==> config.mk <==
export PLATFORM = ihp-sg13g2
export DESIGN_NAME = tank_monitor_sequencer
export DESIGN_NICKNAME = d
export VERILOG_FILES = /design/src/rtl/aquarium_pkg.sv /design/src/rtl/mode_timer.sv /design/src/rtl/tank_monitor_sequencer.sv
export SDC_FILE = /design/constraint.sdc
export NUM_CORES = 1
export LEC_CHECK = 0
export BUFFER_PORTS_ARGS = -buffer_cell sg13g2_buf_2
export CAP_MARGIN = 0
export CORE_AREA = 20 20 121 124
export DETAILED_ROUTE_END_ITERATION = 16
export DIE_AREA = 0 0 141 144
export PLACE_DENSITY = 0.61
export SYNTH_ARGS = -nofsm -noshare
export SYNTH_HDL_FRONTEND = slang
export SYNTH_SLANG_ARGS = --single-unit
==> constraint.sdc <==
create_clock -name CLK -period 1.38 [get_ports CLK]
set_input_delay 0.414 -clock CLK [delete_from_list [all_inputs] [get_ports CLK]]
set_output_delay 0.414 -clock CLK [all_outputs]
set_load 0.05 [all_outputs]
==> src/rtl/aquarium_pkg.sv <==
// aquarium_pkg: shared sequencer states, display mux codes, channel ids and per-channel limits.
package aquarium_pkg;
    typedef enum logic [2:0] {S_IDLE, S_REQ, S_CHECK, S_SHOW, S_ERROR} state_t;

    localparam logic [4:0] MODE_IDLE = 5'b00000;
    localparam logic [4:0] MODE_CH0  = 5'b00001;
    localparam logic [4:0] MODE_CH1  = 5'b00010;
    localparam logic [4:0] MODE_CH2  = 5'b00100;
    localparam logic [4:0] MODE_CH3  = 5'b01000;
    localparam logic [4:0] MODE_CH4  = 5'b10000;
    localparam logic [4:0] MODE_ERR  = 5'b11111;

    localparam logic [2:0] CH_FISH  = 3'd0;
    localparam logic [2:0] CH_CLEAN = 3'd1;
    localparam logic [2:0] CH_TEMP  = 3'd2;
    localparam logic [2:0] CH_FOOD  = 3'd3;
    localparam logic [2:0] CH_SALT  = 3'd4;

    // Entry n of each table belongs to channel n.
    localparam logic [4:0][7:0] LO = {8'd0, 8'd10, 8'd22, 8'd50, 8'd1};
    localparam logic [4:0][7:0] HI = {8'd40, 8'd255, 8'd28, 8'd255, 8'd30};
    localparam logic [4:0][4:0] MODE_CH = {MODE_CH4, MODE_CH3, MODE_CH2, MODE_CH1, MODE_CH0};

    function automatic logic in_range(input logic [2:0] ch, input logic [7:0] v);
        return (v >= LO[ch]) && (v <= HI[ch]);
    endfunction

    function automatic logic [4:0] ch_mode(input logic [2:0] ch);
        return MODE_CH[ch];
    endfunction
endpackage

==> src/rtl/mode_timer.sv <==
// mode_timer: loadable down-counter that stops at zero; done flags the last cycle of a count.
module mode_timer (
    input  logic       CLK,
    input  logic       reset,
    input  logic       load,
    input  logic [7:0] load_val,
    output logic       done
);
    logic [7:0] cnt_q;

    always_ff @(posedge CLK) begin
        if (reset) cnt_q <= '0;
        else       cnt_q <= load ? load_val : (done ? cnt_q : cnt_q - 8'd1);
    end

    assign done = (cnt_q == 8'd0);
endmodule

==> src/rtl/tank_monitor_sequencer.sv <==
// tank_monitor_sequencer: scans five tank sensors, limit-checks each reading and
// shows it on the display mux for a fixed dwell, latching the first error seen.
module tank_monitor_sequencer
    import aquarium_pkg::*;
#(
    parameter int DWELL_CYC   = 8,
    parameter int ACK_TIMEOUT = 16
) (
    input  logic       CLK,
    input  logic       reset,
    input  logic       run,
    input  logic       clear_err,
    input  logic       sens_ack,
    input  logic [7:0] sens_data,
    output logic       sens_req,
    output logic [2:0] sens_sel,
    output logic [4:0] ld_en,
    output logic [4:0] mux_sel,
    output logic [7:0] disp_data,
    output logic       err,
    output logic [2:0] err_src,
    output logic       err_timeout,
    output logic       scan_done
);
    state_t     state_q, state_d;
    logic [2:0] ch_q, ch_d, src_q, src_d;
    logic [7:0] val_q, val_d;
    logic       tmo_q, tmo_d, tmr_done;

    // The timer reloads on every state change: dwell for SHOW, ack budget otherwise.
    mode_timer u_timer (
        .CLK      (CLK),
        .reset    (reset),
        .load     (state_d != state_q),
        .load_val (state_d == S_SHOW ? 8'(DWELL_CYC - 1) : 8'(ACK_TIMEOUT - 1)),
        .done     (tmr_done)
    );

    always_ff @(posedge CLK) begin
        if (reset) begin
            state_q <= S_IDLE;
            ch_q    <= '0;
            val_q   <= '0;
            src_q   <= '0;
            tmo_q   <= 1'b0;
        end else begin
            state_q <= state_d;
            ch_q    <= ch_d;
            val_q   <= val_d;
            src_q   <= src_d;
            tmo_q   <= tmo_d;
        end
    end

    always_comb begin
        state_d   = state_q;
        ch_d      = ch_q;
        val_d     = val_q;
        src_d     = src_q;
        tmo_d     = tmo_q;
        sens_req  = 1'b0;
        ld_en     = '0;
        mux_sel   = MODE_IDLE;
        disp_data = '0;
        err       = 1'b0;
        scan_done = 1'b0;
        case (state_q)
            S_IDLE: begin
                ch_d    = CH_FISH;
                state_d = run ? S_REQ : S_IDLE;
            end
            S_REQ: begin
                sens_req = 1'b1;
                if (sens_ack) begin
                    val_d   = sens_data;
                    ld_en   = ch_mode(ch_q);
                    state_d = S_CHECK;
                end else if (tmr_done) begin
                    src_d   = ch_q;
                    tmo_d   = 1'b1;
                    state_d = S_ERROR;
                end
            end
            S_CHECK: begin
                src_d   = in_range(ch_q, val_q) ? src_q : ch_q;
                tmo_d   = in_range(ch_q, val_q) ? tmo_q : 1'b0;
                state_d = in_range(ch_q, val_q) ? S_SHOW : S_ERROR;
            end
            S_SHOW: begin
                mux_sel   = ch_mode(ch_q);
                disp_data = val_q;
                if (tmr_done) begin
                    scan_done = (ch_q == CH_SALT);
                    ch_d      = (!run || ch_q == CH_SALT) ? CH_FISH : ch_q + 3'd1;
                    state_d   = run ? S_REQ : S_IDLE;
                end
            end
            S_ERROR: begin
                mux_sel   = MODE_ERR;
                disp_data = 8'hFF;
                err       = 1'b1;
                if (clear_err) begin
                    ch_d    = CH_FISH;
                    src_d   = '0;
                    tmo_d   = 1'b0;
                    state_d = S_IDLE;
                end
            end
            default: state_d = S_IDLE;
        endcase
    end

    assign sens_sel    = ch_q;
    assign err_src     = src_q;
    assign err_timeout = tmo_q;
endmodule

# == Word-level counts from Yosys, hierarchy flattened ==
# Memory sizes are Yosys's and may differ from the RTL's. A register that Yosys moved wholly into a read port is not among the register bits.
# Index checks and enable logic that the tools add are counted.
# op_classes
add_sub_neg,2
order_cmp,3
n_eq_ne,13
mux,40
n_reduce_logical,10
# op_table
cell,count
$mux 3,17
$mux 8,4
$pmux 3 s3,2
$pmux 8 s2,1
$mux 5,3
$pmux 3 s5,1
$pmux 5 s2,1
$eq 3x2->1 const B,3
$mux 1,9
$ge 8x8->1,1
$le 8x8->1,1
$logic_not 8->1,1
$sub 8x1->8 const B,1
$eq 3x3->1 const B,2
$ne 2x1->1 const B,3
$ne 2x2->1 const B,3
$reduce_bool 3->1,2
$reduce_and 5->1,1
$lt 3x4->1 const B,1
$mux 4,1
$add 3x1->3 const B,1
$eq 3x1->1 const B,1
$logic_not 3->1,1
$ne 3x3->1,1
6 further kinds,6
# totals
register_bits,26
rom_bits,168
input_bits,13
elab_cells,77
memories,3
# mem_list
name,depth,word_bits,read_ports,rd_ports_with_merged_regs,write_ports,line_no,text
(no name shown),8,8,1,1,0,aquarium_pkg.sv:25,return (v >= LO[ch]) && (v <= HI[ch]);
(no name shown),8,8,1,1,0,aquarium_pkg.sv:25,
(no name shown),8,5,1,1,0,aquarium_pkg.sv:29,return MODE_CH[ch];

# == Logic depth before layout (Yosys ltp) ==
# Gate-level depths: netlist of the first run.
# logic_depth
word_depth,9
depth_mapped,9
ltp_nobuf,7

# == Modules after synthesis ==
# Synthesis of the first run repeated with hierarchy kept, for this count alone.
# hier_totals
hier_cells,286
hier_area_um2,4187.5
# by_module_without_submodules
module,n_inst,cells_per_inst,area_per_inst_um2
tank_monitor_sequencer,1,232,3356.6
mode_timer,1,54,830.9

# == Worst setup path after synthesis of the first run ==
# No wires, ideal clock.
# synth_path
path_kind,register to output
startpoint,register state_q[0]
endpoint,output port ld_en[0]
arrival_ns,1.271
setup_slack_ns,-0.305
stages_incl_launch_ff,7
n_path_buf,2
cell_sequence,dfrbpq_1 -> nor2b_2 -> nor2b_2 -> and2_1 -> buf_1 -> buf_1 -> and2_1
# synth_between
elab_chain_cells,2
# synth_rtl
item,line_no,text
start: declaration,tank_monitor_sequencer.sv:25,"state_t state_q, state_d;"
start signal: assignment,tank_monitor_sequencer.sv:47,state_q <= state_d;
$eq 3x1->1,tank_monitor_sequencer.sv:67,case (state_q)
$mux 5,tank_monitor_sequencer.sv:67,
end: declaration,tank_monitor_sequencer.sv:17,"output logic [4:0] ld_en,"
# No other way between the ends.

# == Worst setup path after layout of the first run ==
# layout_path
startpoint,register state_q[0]
endpoint,output port disp_data[3]
# layout_between
elab_chain_cells,2
# layout_rtl
item,line_no,text
$eq 3x3->1 or $eq 3x2->1 (tied branches),tank_monitor_sequencer.sv:67,
$pmux 8 s2 *,tank_monitor_sequencer.sv:67,
end: declaration,tank_monitor_sequencer.sv:19,"output logic [7:0] disp_data,"
# Every way passes the cells marked *; elsewhere a longest branch is shown, timed or not.

==> flow_summary.json, run 1 <==
{
  "status": "finished, violations left",
  "violations": "setup timing",
  "vias": 2204,
  "portBuffers": 40,
  "arrival_ns": 1.08,
  "yosysSeqAreaShare_pct": 45.7,
  "crit_path_end_kind": "primary output",
  "hold_start": "u_timer.cnt_q[7]",
  "final_cell_mix": "49 x buf_1, 37 x tiehi, 30 x buf_8",
  "skew_ns": 0.00829,
  "switchingPower_mw": 0.575,
  "firstDrtPassIters": 4,
  "dr_wl_metal4_microns": 260,
  "synthFlopType": "dfrbpq_1",
  "overflow": 0,
  "die_x_microns": 141,
  "clockBufferDepth": 2,
  "dr.max_layer_used": "Metal4",
  "fin_util_pct": 58.6,
  "clockRootBuffer": "buf_4",
  "holdPathEnd": "u_timer.cnt_q[7]",
  "finalSetupViolCount": 20,
  "hold_path_class": "reg -> reg",
  "timing.final.ws_setup_ns": -0.112,
  "die_area_sq_um": 20300,
  "irDropWorstVdd_mv": 3.57,
  "post_drt_wl_per_cell_microns": 22.4,
  "synth_top_area_share_pct": 45.7,
  "finalHoldViolCount": 0,
  "drive_above_1_share_pct": 27.6,
  "drv_fanout": 0,
  "maxCapViolCount": 0,
  "htree_levels": 3,
  "rows": 26,
  "crit_fanout": 8,
  "via_per_inst": 5.39,
  "syn_to_final_growth_pct": 46.4,
  "yosys_warnings": 1,
  "syn_area_sq_um": 3970,
  "initial_core_util_pct": 40.1,
  "first_iter_violations": 108,
  "cts_tree": "built",
  "clock_latency_ns": 0.23,
  "grt_max_degree": 9,
  "rsz0062_at_grt": "yes",
  "crit_type": "reg -> out",
  "ant_nets": 0,
  "layout_commonest_cell": "buf_1",
  "metal2_length_mm": 4.97,
  "die_h_microns": 144,
  "max_freq_mhz": 670,
  "taps": 0,
  "max-slew-margin-rel_pct": 90.7,
  "antenna_cells": 0,
  "yosys-top-cells-area": "dfrbpq_1 46%, a21oi_1 6.4%, nand2_1 5.7%",
  "place_congestion": 0.486,
  "wl_mm": 9.17,
  "share_comb_of_total_power_pct": 21.9,
  "nNetsFinal": 417,
  "ys_ff_latch": 37,
  "min_period_ns": 1.49,
  "p_clk_share_pct": 20.6,
  "drv_slew": 0,
  "io_pins": 41,
  "cp.required_ns": 0.97,
  "p_int_mw": 2.08,
  "r2r_setup_slack_ns": -0.02,
  "grt_pass1_vias": 2182,
  "fin_crit_sh_pct": 108,
  "synth_largest_area_cell": "dfrbpq_1",
  "dr_wl_metal3_mm": 3.95,
  "core_sq_um": 9910,
  "clk_pin_slew_worst_paths_ns": 0.04,
  "p_leak_nw": 294,
  "cts_buffers": 9,
  "worst_pin_slew_ns": 0.234,
  "start_kind": "flip-flop",
  "syn_area_per_cell_sq_um": 14.9,
  "power_density_nw_per_um2": 458,
  "antenna_found_initial": 0,
  "clock-sinks": 37,
  "synth_cells": 267,
  "holdPathStages": 2,
  "hpwl_mm": 6.78,
  "swShare_pct": 21.6,
  "grt_pass1_wl_mm": 14.1,
  "drc": 0,
  "rr_worst_depth": 10,
  "synth.distinct_cells": 32,
  "setup_tns_ns": -1.63,
  "track_usage_pct": 6.27,
  "reg2reg_from": "u_timer.cnt_q[2]",
  "seq_power_share_pct": 57.6
}
[layer usage]
metal	global-route usage, %	vias to the layer above
Metal1	-	1181
Metal2	15.8	974
Metal3	9.91	49
Metal4	0	0
Metal5	0	-
[cell families after synthesis]
kind of cell	Yosys count	share of synthesized area, %
buf+inv	30	5.62
simple gates	119	26.9
other cells	1	0.183
xor+xnor	7	2.56
compound gates	73	19.0
flops	37	45.7
[worst max-delay path by stage]
stage / startpoint / end / cells past startpoint
after global placement: sens_ack / ld_en[4] / 4
after detailed placement: clear_err / flip-flop / 7
after floorplan: state_q[0] / ld_en[0] / 6
after global routing: state_q[0] / ld_en[2] / 5
after CTS: state_q[0] / ld_en[2] / 5
final: state_q[0] / disp_data[3] / 6
[power by group through the flow]
stage          Sequential, mW  Combinational, mW  Clock (mW)
5_1_grt                  1.53              0.624       0.610
3_3_place_gp             1.55              0.409           0
2_1_floorplan            1.54              0.298           0
4_1_cts                  1.53              0.501       0.564
6_report                 1.53              0.581       0.547
3_5_place_dp             1.55              0.413           0
[final cells by class]
class                      count  area [sq um]
clock buffer                  13           160
fill                         576          4100
timing repair buffer         106          1430
clock inverter                 3          16.3
multi-input combinational    199          2030
inverter                      14          76.2
sequential                    37          1830
tie                           37           269
[critical path, stage by stage, from the launching register on]
cell and delay, ns:
dfrbpq_2 0.20, nor2b_2 0.12, and2_2 0.16, buf_8 0.10, buf_16 0.07, a21o_2 0.11, buf_8 0.09
[metrics by stage]
stage	power [mW]	cell area (sq um)	worst slack [ns]	std cells	hold WS, ns
floorplan	1.84	4290	-0.129	303	0.265
global placement	1.95	4870	-0.0115	370	0.280
detailed placement	1.96	4870	-0.0286	370	0.297
CTS	2.59	5540	-0.115	396	0.310
global route	2.77	5810	-0.190	409	0.320
finish	2.66	5810	-0.112	409	0.306
[Yosys cell counts, drive strengths merged, types with 3 or more instances]
| library cell | instances |
|---|---|
| xor2 | 3 |
| inv | 14 |
| nor4 | 5 |
| or4 | 4 |
| and2 | 9 |
| nand2 | 31 |
| xnor2 | 4 |
| o21ai | 19 |
| buf | 16 |
| a21oi | 28 |
| nand3 | 3 |
| a22oi | 5 |
| nor2 | 20 |
| a221oi | 4 |
| nor2b | 17 |
| a21o | 17 |
| dfrbpq | 37 |
| nand2b | 8 |
| or2 | 6 |
| nor3 | 9 |
| and3 | 3 |
[timing repair]
action	4_1_cts	5_1_grt
pin swaps	15	15
resized for setup	61	25
endpoints found under the hold margin	0	0
hold buffers	0	0
endpoints found under the setup margin	23	35
setup buffers	10	14
Note: power is estimated with default switching activity, not from simulation.
==> run 2: changes to the inputs <==
Settings changed: BUFFER_PORTS_ARGS -buffer_cell sg13g2_buf_2 to default, DONT_BUFFER_PORTS from default to 1, PLACE_DENSITY 0.61 to 0.56.
==> run 2 against run 1 <==
  * The run still ends with setup timing unresolved
  * Maximum frequency is 2.3% higher
  * Die area stayed put
  * Design area is 11% lower
  * Wire length is 9.8% lower
  * Register-to-register slack better by 0.03 ns
  * First-iteration DRC count is 9.3% lower
  * Clock skew is 0.00058 ns lower
  * Flip-flop and latch count stayed put
  * Core utilization is 6.7 points lower
  * Final cell count is 11% lower
  * Critical path type unchanged
  * Largest cell class unchanged
  * Largest power group unchanged
  * Highest routed layer is now Metal5
==> flow_summary.json, run 2 (synthesized netlist as in run 1, its figures left out) <==
{
  "max_freq_mhz": 685,
  "start_kind": "flip-flop",
  "htree_levels": 3,
  "worstSetupStartpoint": "state_q[0]",
  "crit_chain": "nor2b_2 -> and2_2 -> buf_8 -> a21o_1 -> buf_8",
  "die_area_sq_um": 20300,
  "swShare_pct": 21.3,
  "p_clk_share_pct": 20.0,
  "place_congestion": 0.486,
  "irDropWorstVdd_mv": 4.48,
  "violations": "setup timing",
  "metal2_length_mm": 4.49,
  "timing.final.ws_setup_ns": -0.0788,
  "track_usage_pct": 5.61,
  "skew_ns": 0.00771,
  "r2r_setup_slack_ns": 0.01,
  "cts_buffers": 9,
  "drc": 0,
  "wl_mm": 8.27,
  "drv_slew": 0,
  "crit_fanout": 6,
  "drv_fanout": 0,
  "hpwl_mm": 6.29,
  "maxCapViolCount": 0,
  "p_leak_nw": 322,
  "dr_wl_metal4_microns": 84,
  "ant_nets": 0,
  "clock-sinks": 37,
  "worst_pin_slew_ns": 0.333,
  "slowest_delay_ns": 0.19,
  "finalSetupViolCount": 19,
  "post_drt_wl_per_cell_microns": 22.8,
  "clock_latency_ns": 0.23,
  "grt_pass1_wl_mm": 12.4,
  "final_cell_mix": "39 x buf_1, 37 x tiehi, 28 x nand2_1",
  "initial_core_util_pct": 40.1,
  "max-slew-margin-rel_pct": 86.7,
  "cp_common_cell": "buf_8",
  "clk_pin_slew_worst_paths_ns": 0.05,
  "taps": 0,
  "io_pins": 41,
  "nFillCells": 603,
  "antenna_cells": 0,
  "syn_to_final_growth_pct": 29.7,
  "power_density_nw_per_um2": 488,
  "layout_commonest_cell": "buf_1",
  "finalHoldViolCount": 0,
  "crit_type": "reg -> out",
  "switchingPower_mw": 0.534,
  "cp.required_ns": 0.97,
  "first_iter_violations": 98,
  "worst_path_max_delay_cell": "dfrbpq_2",
  "cts_tree": "built",
  "die_h_microns": 144,
  "fin_crit_sh_pct": 106,
  "grt_max_degree": 25,
  "clockBufferDepth": 2,
  "rr_worst_depth": 10,
  "drive_above_1_share_pct": 21.2,
  "crit_end": "disp_data[7]",
  "vias": 1966,
  "status": "finished, violations left",
  "firstDrtPassIters": 4,
  "rows": 26,
  "grt_pass1_vias": 1964,
  "via_per_inst": 5.42,
  "p_int_mw": 1.98,
  "min_period_ns": 1.46,
  "nNetsFinal": 375,
  "clockRootBuffer": "buf_4",
  "core_sq_um": 9910,
  "portBuffers": 0,
  "rsz0062_at_grt": "yes",
  "antenna_found_initial": 0,
  "overflow": 0,
  "share_comb_of_total_power_pct": 19.0,
  "seq_power_share_pct": 61.0,
  "dr_wl_metal3_mm": 3.69,
  "arrival_ns": 1.04,
  "reg2reg_from": "state_q[0]",
  "die_x_microns": 141,
  "setup_tns_ns": -1.13,
  "whs_ns": 0.232,
  "crit_path_end_kind": "primary output",
  "hold_path_class": "in -> reg"
}
## run 2: cell types whose count changed in the layout (fill, tap and decap cells not counted), moves of 2 or more
cell | before | now
a21oi_2 | 6 | 3
a21oi_1 | 22 | 25
buf_2 | 27 | 5
buf_8 | 30 | 17
buf_1 | 49 | 39
buf_16 | 3 | 1
## run 2: timing repair
item / 4_1_cts / 5_1_grt
pin swaps: 16 / 22
setup buffers: 10 / 11
hold buffers: 0 / 0
gates resized for setup: 13 / 30
setup endpoints to repair: 27 / 41
## run 2: stage by stage
| step | instance area (sq um) | std cells | utilization, % | setup slack, ns | total power [mW] |
|---|---|---|---|---|---|
| after floorplan | 4290 | 303 | - | -0.129 | 1.84 |
| after global placement | 4580 | 330 | 46.3 | 0.000310 | 1.93 |
| after detailed placement | 4580 | 330 | 46.3 | -0.0342 | 1.93 |
| after CTS | 4860 | 352 | 49.1 | -0.105 | 2.46 |
| after global routing | 5150 | 363 | 51.9 | -0.147 | 2.61 |
| final | 5150 | 363 | 51.9 | -0.0788 | 2.51 |
## run 2: worst min path at each step
stage	to	slack [ns]	cells past startpoint	startpoint
finish	val_q[4]	0.23	1	reset
global route	sens_sel[1]	0.22	1	reset
CTS	sens_sel[1]	0.23	1	reset
detailed placement	u_timer.cnt_q[6]	0.31	2	u_timer.cnt_q[6]
global placement	u_timer.cnt_q[6]	0.31	2	u_timer.cnt_q[6]
floorplan	u_timer.cnt_q[7]	0.27	2	u_timer.cnt_q[7]
## run 2: power groups by stage
stage,clock network (mW),registers [mW],logic [mW]
final,0.502,1.53,0.477
after floorplan,0,1.54,0.298
after global routing,0.559,1.53,0.516
after detailed placement,0,1.55,0.383
after CTS,0.522,1.53,0.412
after global placement,0,1.55,0.380
## run 2: area by class of cell
type,instances,area [sq um],area share [%]
flip-flops and latches,37,1830,35.6
inverters,14,76.2,1.48
clock buffers,9,131,2.54
clock inverters,3,16.3,0.317
repair buffers,64,804,15.6
tie cells,37,269,5.22
multi-input cells,199,2020,39.2
## run 2: layer usage
layer / GRT usage (%) / up-vias / share of wire [%]
Metal2: 13.8 / 850 / 54
Metal5: 0 / - / 0.097
Metal4: 0 / 2 / 1.0
Metal1: - / 1092 / -
Metal3: 9.14 / 22 / 45
## run 2: critical path: cells and delay by family, from the launching register on
kind                   cells  cell delay [ns]
AOI/OAI and AO/OA          1             0.12
buffers and inverters      2             0.20
DFF                        1             0.19
and+or+nand+nor            2             0.31
==> run 3: changes to the inputs <==
Settings changed: CORE_AREA 20 20 121 124 to 20 20 134 103, DIE_AREA 0 0 141 144 to 0 0 154 123, PLACE_DENSITY 0.56 to 0.62, SKIP_CTS_REPAIR_TIMING from default to 1.
==> run 3 against run 2 <==
  * The run still ends with setup timing unresolved
  * Largest power group unchanged
  * Worst hold slack gained 0.0039 ns
  * Register-to-register slack gained 0.02 ns
  * Critical path depth rose by 1
  * Sequential share of layout area up 0.96 points
  * Highest routed layer is now Metal4
  * Clock power rose by 8.2%
  * Worst setup slack worse by 0.049 ns
  * Sequential power hardly changed
  * Non-clock buffer count fell by 7
==> flow_summary.json, run 3 (synthesized netlist as in run 1, its figures left out) <==
{
  "status": "finished, violations left",
  "violations": "setup timing",
  "drc": 0,
  "min_period_ns": 1.51,
  "maxCapViolCount": 0,
  "clockBufferDepth": 2,
  "crit_type": "reg -> out",
  "overflow": 0,
  "grt_pass1_vias": 2037,
  "initial_core_util_pct": 43.9,
  "wl_mm": 8.50,
  "die_h_microns": 123,
  "switchingPower_mw": 0.532,
  "hold_path_class": "in -> reg",
  "io_pins": 41,
  "fin_util_pct": 55.3,
  "grt_pass1_wl_mm": 12.7,
  "taps": 0,
  "crit_fanout": 5,
  "cts_tree": "built",
  "place_congestion": 0.479,
  "nNetsFinal": 368,
  "track_usage_pct": 6.00,
  "clock_latency_ns": 0.23,
  "drv_fanout": 0,
  "crit_chain": "nor2b_2 -> nor2b_2 -> buf_8 -> nand2_2 -> nor2_2 -> buf_8",
  "die_area_sq_um": 18900,
  "firstDrtPassIters": 4,
  "clockRootBuffer": "buf_4",
  "antenna_cells": 0,
  "vias": 2041,
  "htree_levels": 3,
  "start_kind": "flip-flop",
  "irDropWorstVdd_mv": 5.31,
  "slowest_delay_ns": 0.21,
  "fin_crit_sh_pct": 109,
  "portBuffers": 0,
  "drv_slew": 0,
  "p_leak_nw": 275,
  "path_buf_inv": 2,
  "worst_pin_slew_ns": 0.266,
  "swShare_pct": 21.3,
  "p_int_mw": 1.96,
  "cp.required_ns": 0.97,
  "worstSetupStartpoint": "state_q[0]",
  "syn_to_final_growth_pct": 25.9,
  "arrival_ns": 1.09,
  "core_sq_um": 9030,
  "finalHoldViolCount": 0,
  "cts_buffers": 9,
  "power_density_nw_per_um2": 500,
  "max_freq_mhz": 663,
  "antenna_found_initial": 0,
  "grt_max_degree": 25,
  "via_per_inst": 5.67,
  "place_area_sq_um": 4540,
  "stdcell_area_sq_um": 5000,
  "clock-sinks": 37,
  "rsz0062_at_grt": "yes",
  "max-slew-margin-rel_pct": 89.4,
  "drive_above_1_share_pct": 16.9,
  "hpwl_mm": 6.28,
  "hold_start": "reset",
  "p_clk_share_pct": 21.8,
  "first_iter_violations": 79,
  "clk_pin_slew_worst_paths_ns": 0.04,
  "reg2reg_from": "val_q[4]",
  "worst_path_max_delay_cell": "dfrbpq_2",
  "timing.final.ws_setup_ns": -0.127,
  "post_drt_wl_per_cell_microns": 23.6,
  "crit_path_end_kind": "primary output",
  "rows": 21,
  "die_x_microns": 154,
  "layout_commonest_cell": "buf_1",
  "skew_ns": 0.00682,
  "share_comb_of_total_power_pct": 16.9,
  "seq_power_share_pct": 61.3,
  "finalSetupViolCount": 19,
  "ant_nets": 0,
  "critPathTopFamily": "simple AND/OR/NAND/NOR gates",
  "final_cell_mix": "45 x buf_1, 37 x tiehi, 30 x dfrbpq_1"
}
[run 3: power by group through the flow]
stage / Combinational [mW] / Clock (mW) / Sequential [mW]
4_1_cts: 0.367 / 0.564 / 1.53
3_5_place_dp: 0.365 / 0 / 1.55
2_1_floorplan: 0.298 / 0 / 1.54
3_3_place_gp: 0.364 / 0 / 1.55
6_report: 0.422 / 0.543 / 1.53
5_1_grt: 0.463 / 0.602 / 1.53
[run 3: path summary, 6_finish.rpt]
check	to	slack, ns	depth (start not counted)
worst max-delay path	ld_en[1]	-0.13	6
worst min-delay path	val_q[4]	0.24	1
worst max register to register	u_timer.cnt_q[3]	0.03	9
worst min register to register	u_timer.cnt_q[7]	0.30	2
[run 3: worst register-to-register path: cells and delay by family, from the launching register on]
family,cells,stage delay (ns)
buffers and inverters,2,0.23
AND/OR/NAND/NOR,3,0.25
AO/OA/AOI/OAI,4,0.52
flip-flops,1,0.23
[run 3: metal layers]
| metal | GRT usage [%] | routed length, microns | vias up |
|---|---|---|---|
| Metal1 | - | - | 1087 |
| Metal2 | 14.0 | 4370 | 923 |
| Metal5 | 0 | 0 | - |
| Metal4 | 0 | 168 | 0 |
| Metal3 | 10.4 | 3960 | 31 |
[run 3: per-stage QoR]
step / setup slack (ns) / hold slack (ns) / setup TNS (ns) / power [mW] / instances
after detailed placement: -0.0502 / 0.281 / -0.149 / 1.91 / 329
after floorplan: -0.129 / 0.265 / -0.560 / 1.84 / 303
after global routing: -0.197 / 0.216 / -3.69 / 2.60 / 360
after CTS: -0.287 / 0.229 / -4.47 / 2.46 / 345
final: -0.127 / 0.236 / -1.80 / 2.50 / 360
after global placement: -0.0179 / 0.280 / -0.0356 / 1.91 / 329
[run 3: final cells by class]
cell class	count	area [sq um]
Inverter	14	76.2
Multi-Input combinational cell	199	2000
Clock inverter	3	16.3
Fill cell	526	4040
Tie cell	37	269
Sequential cell	37	1830
Clock buffer	13	160
Timing Repair Buffer	57	646
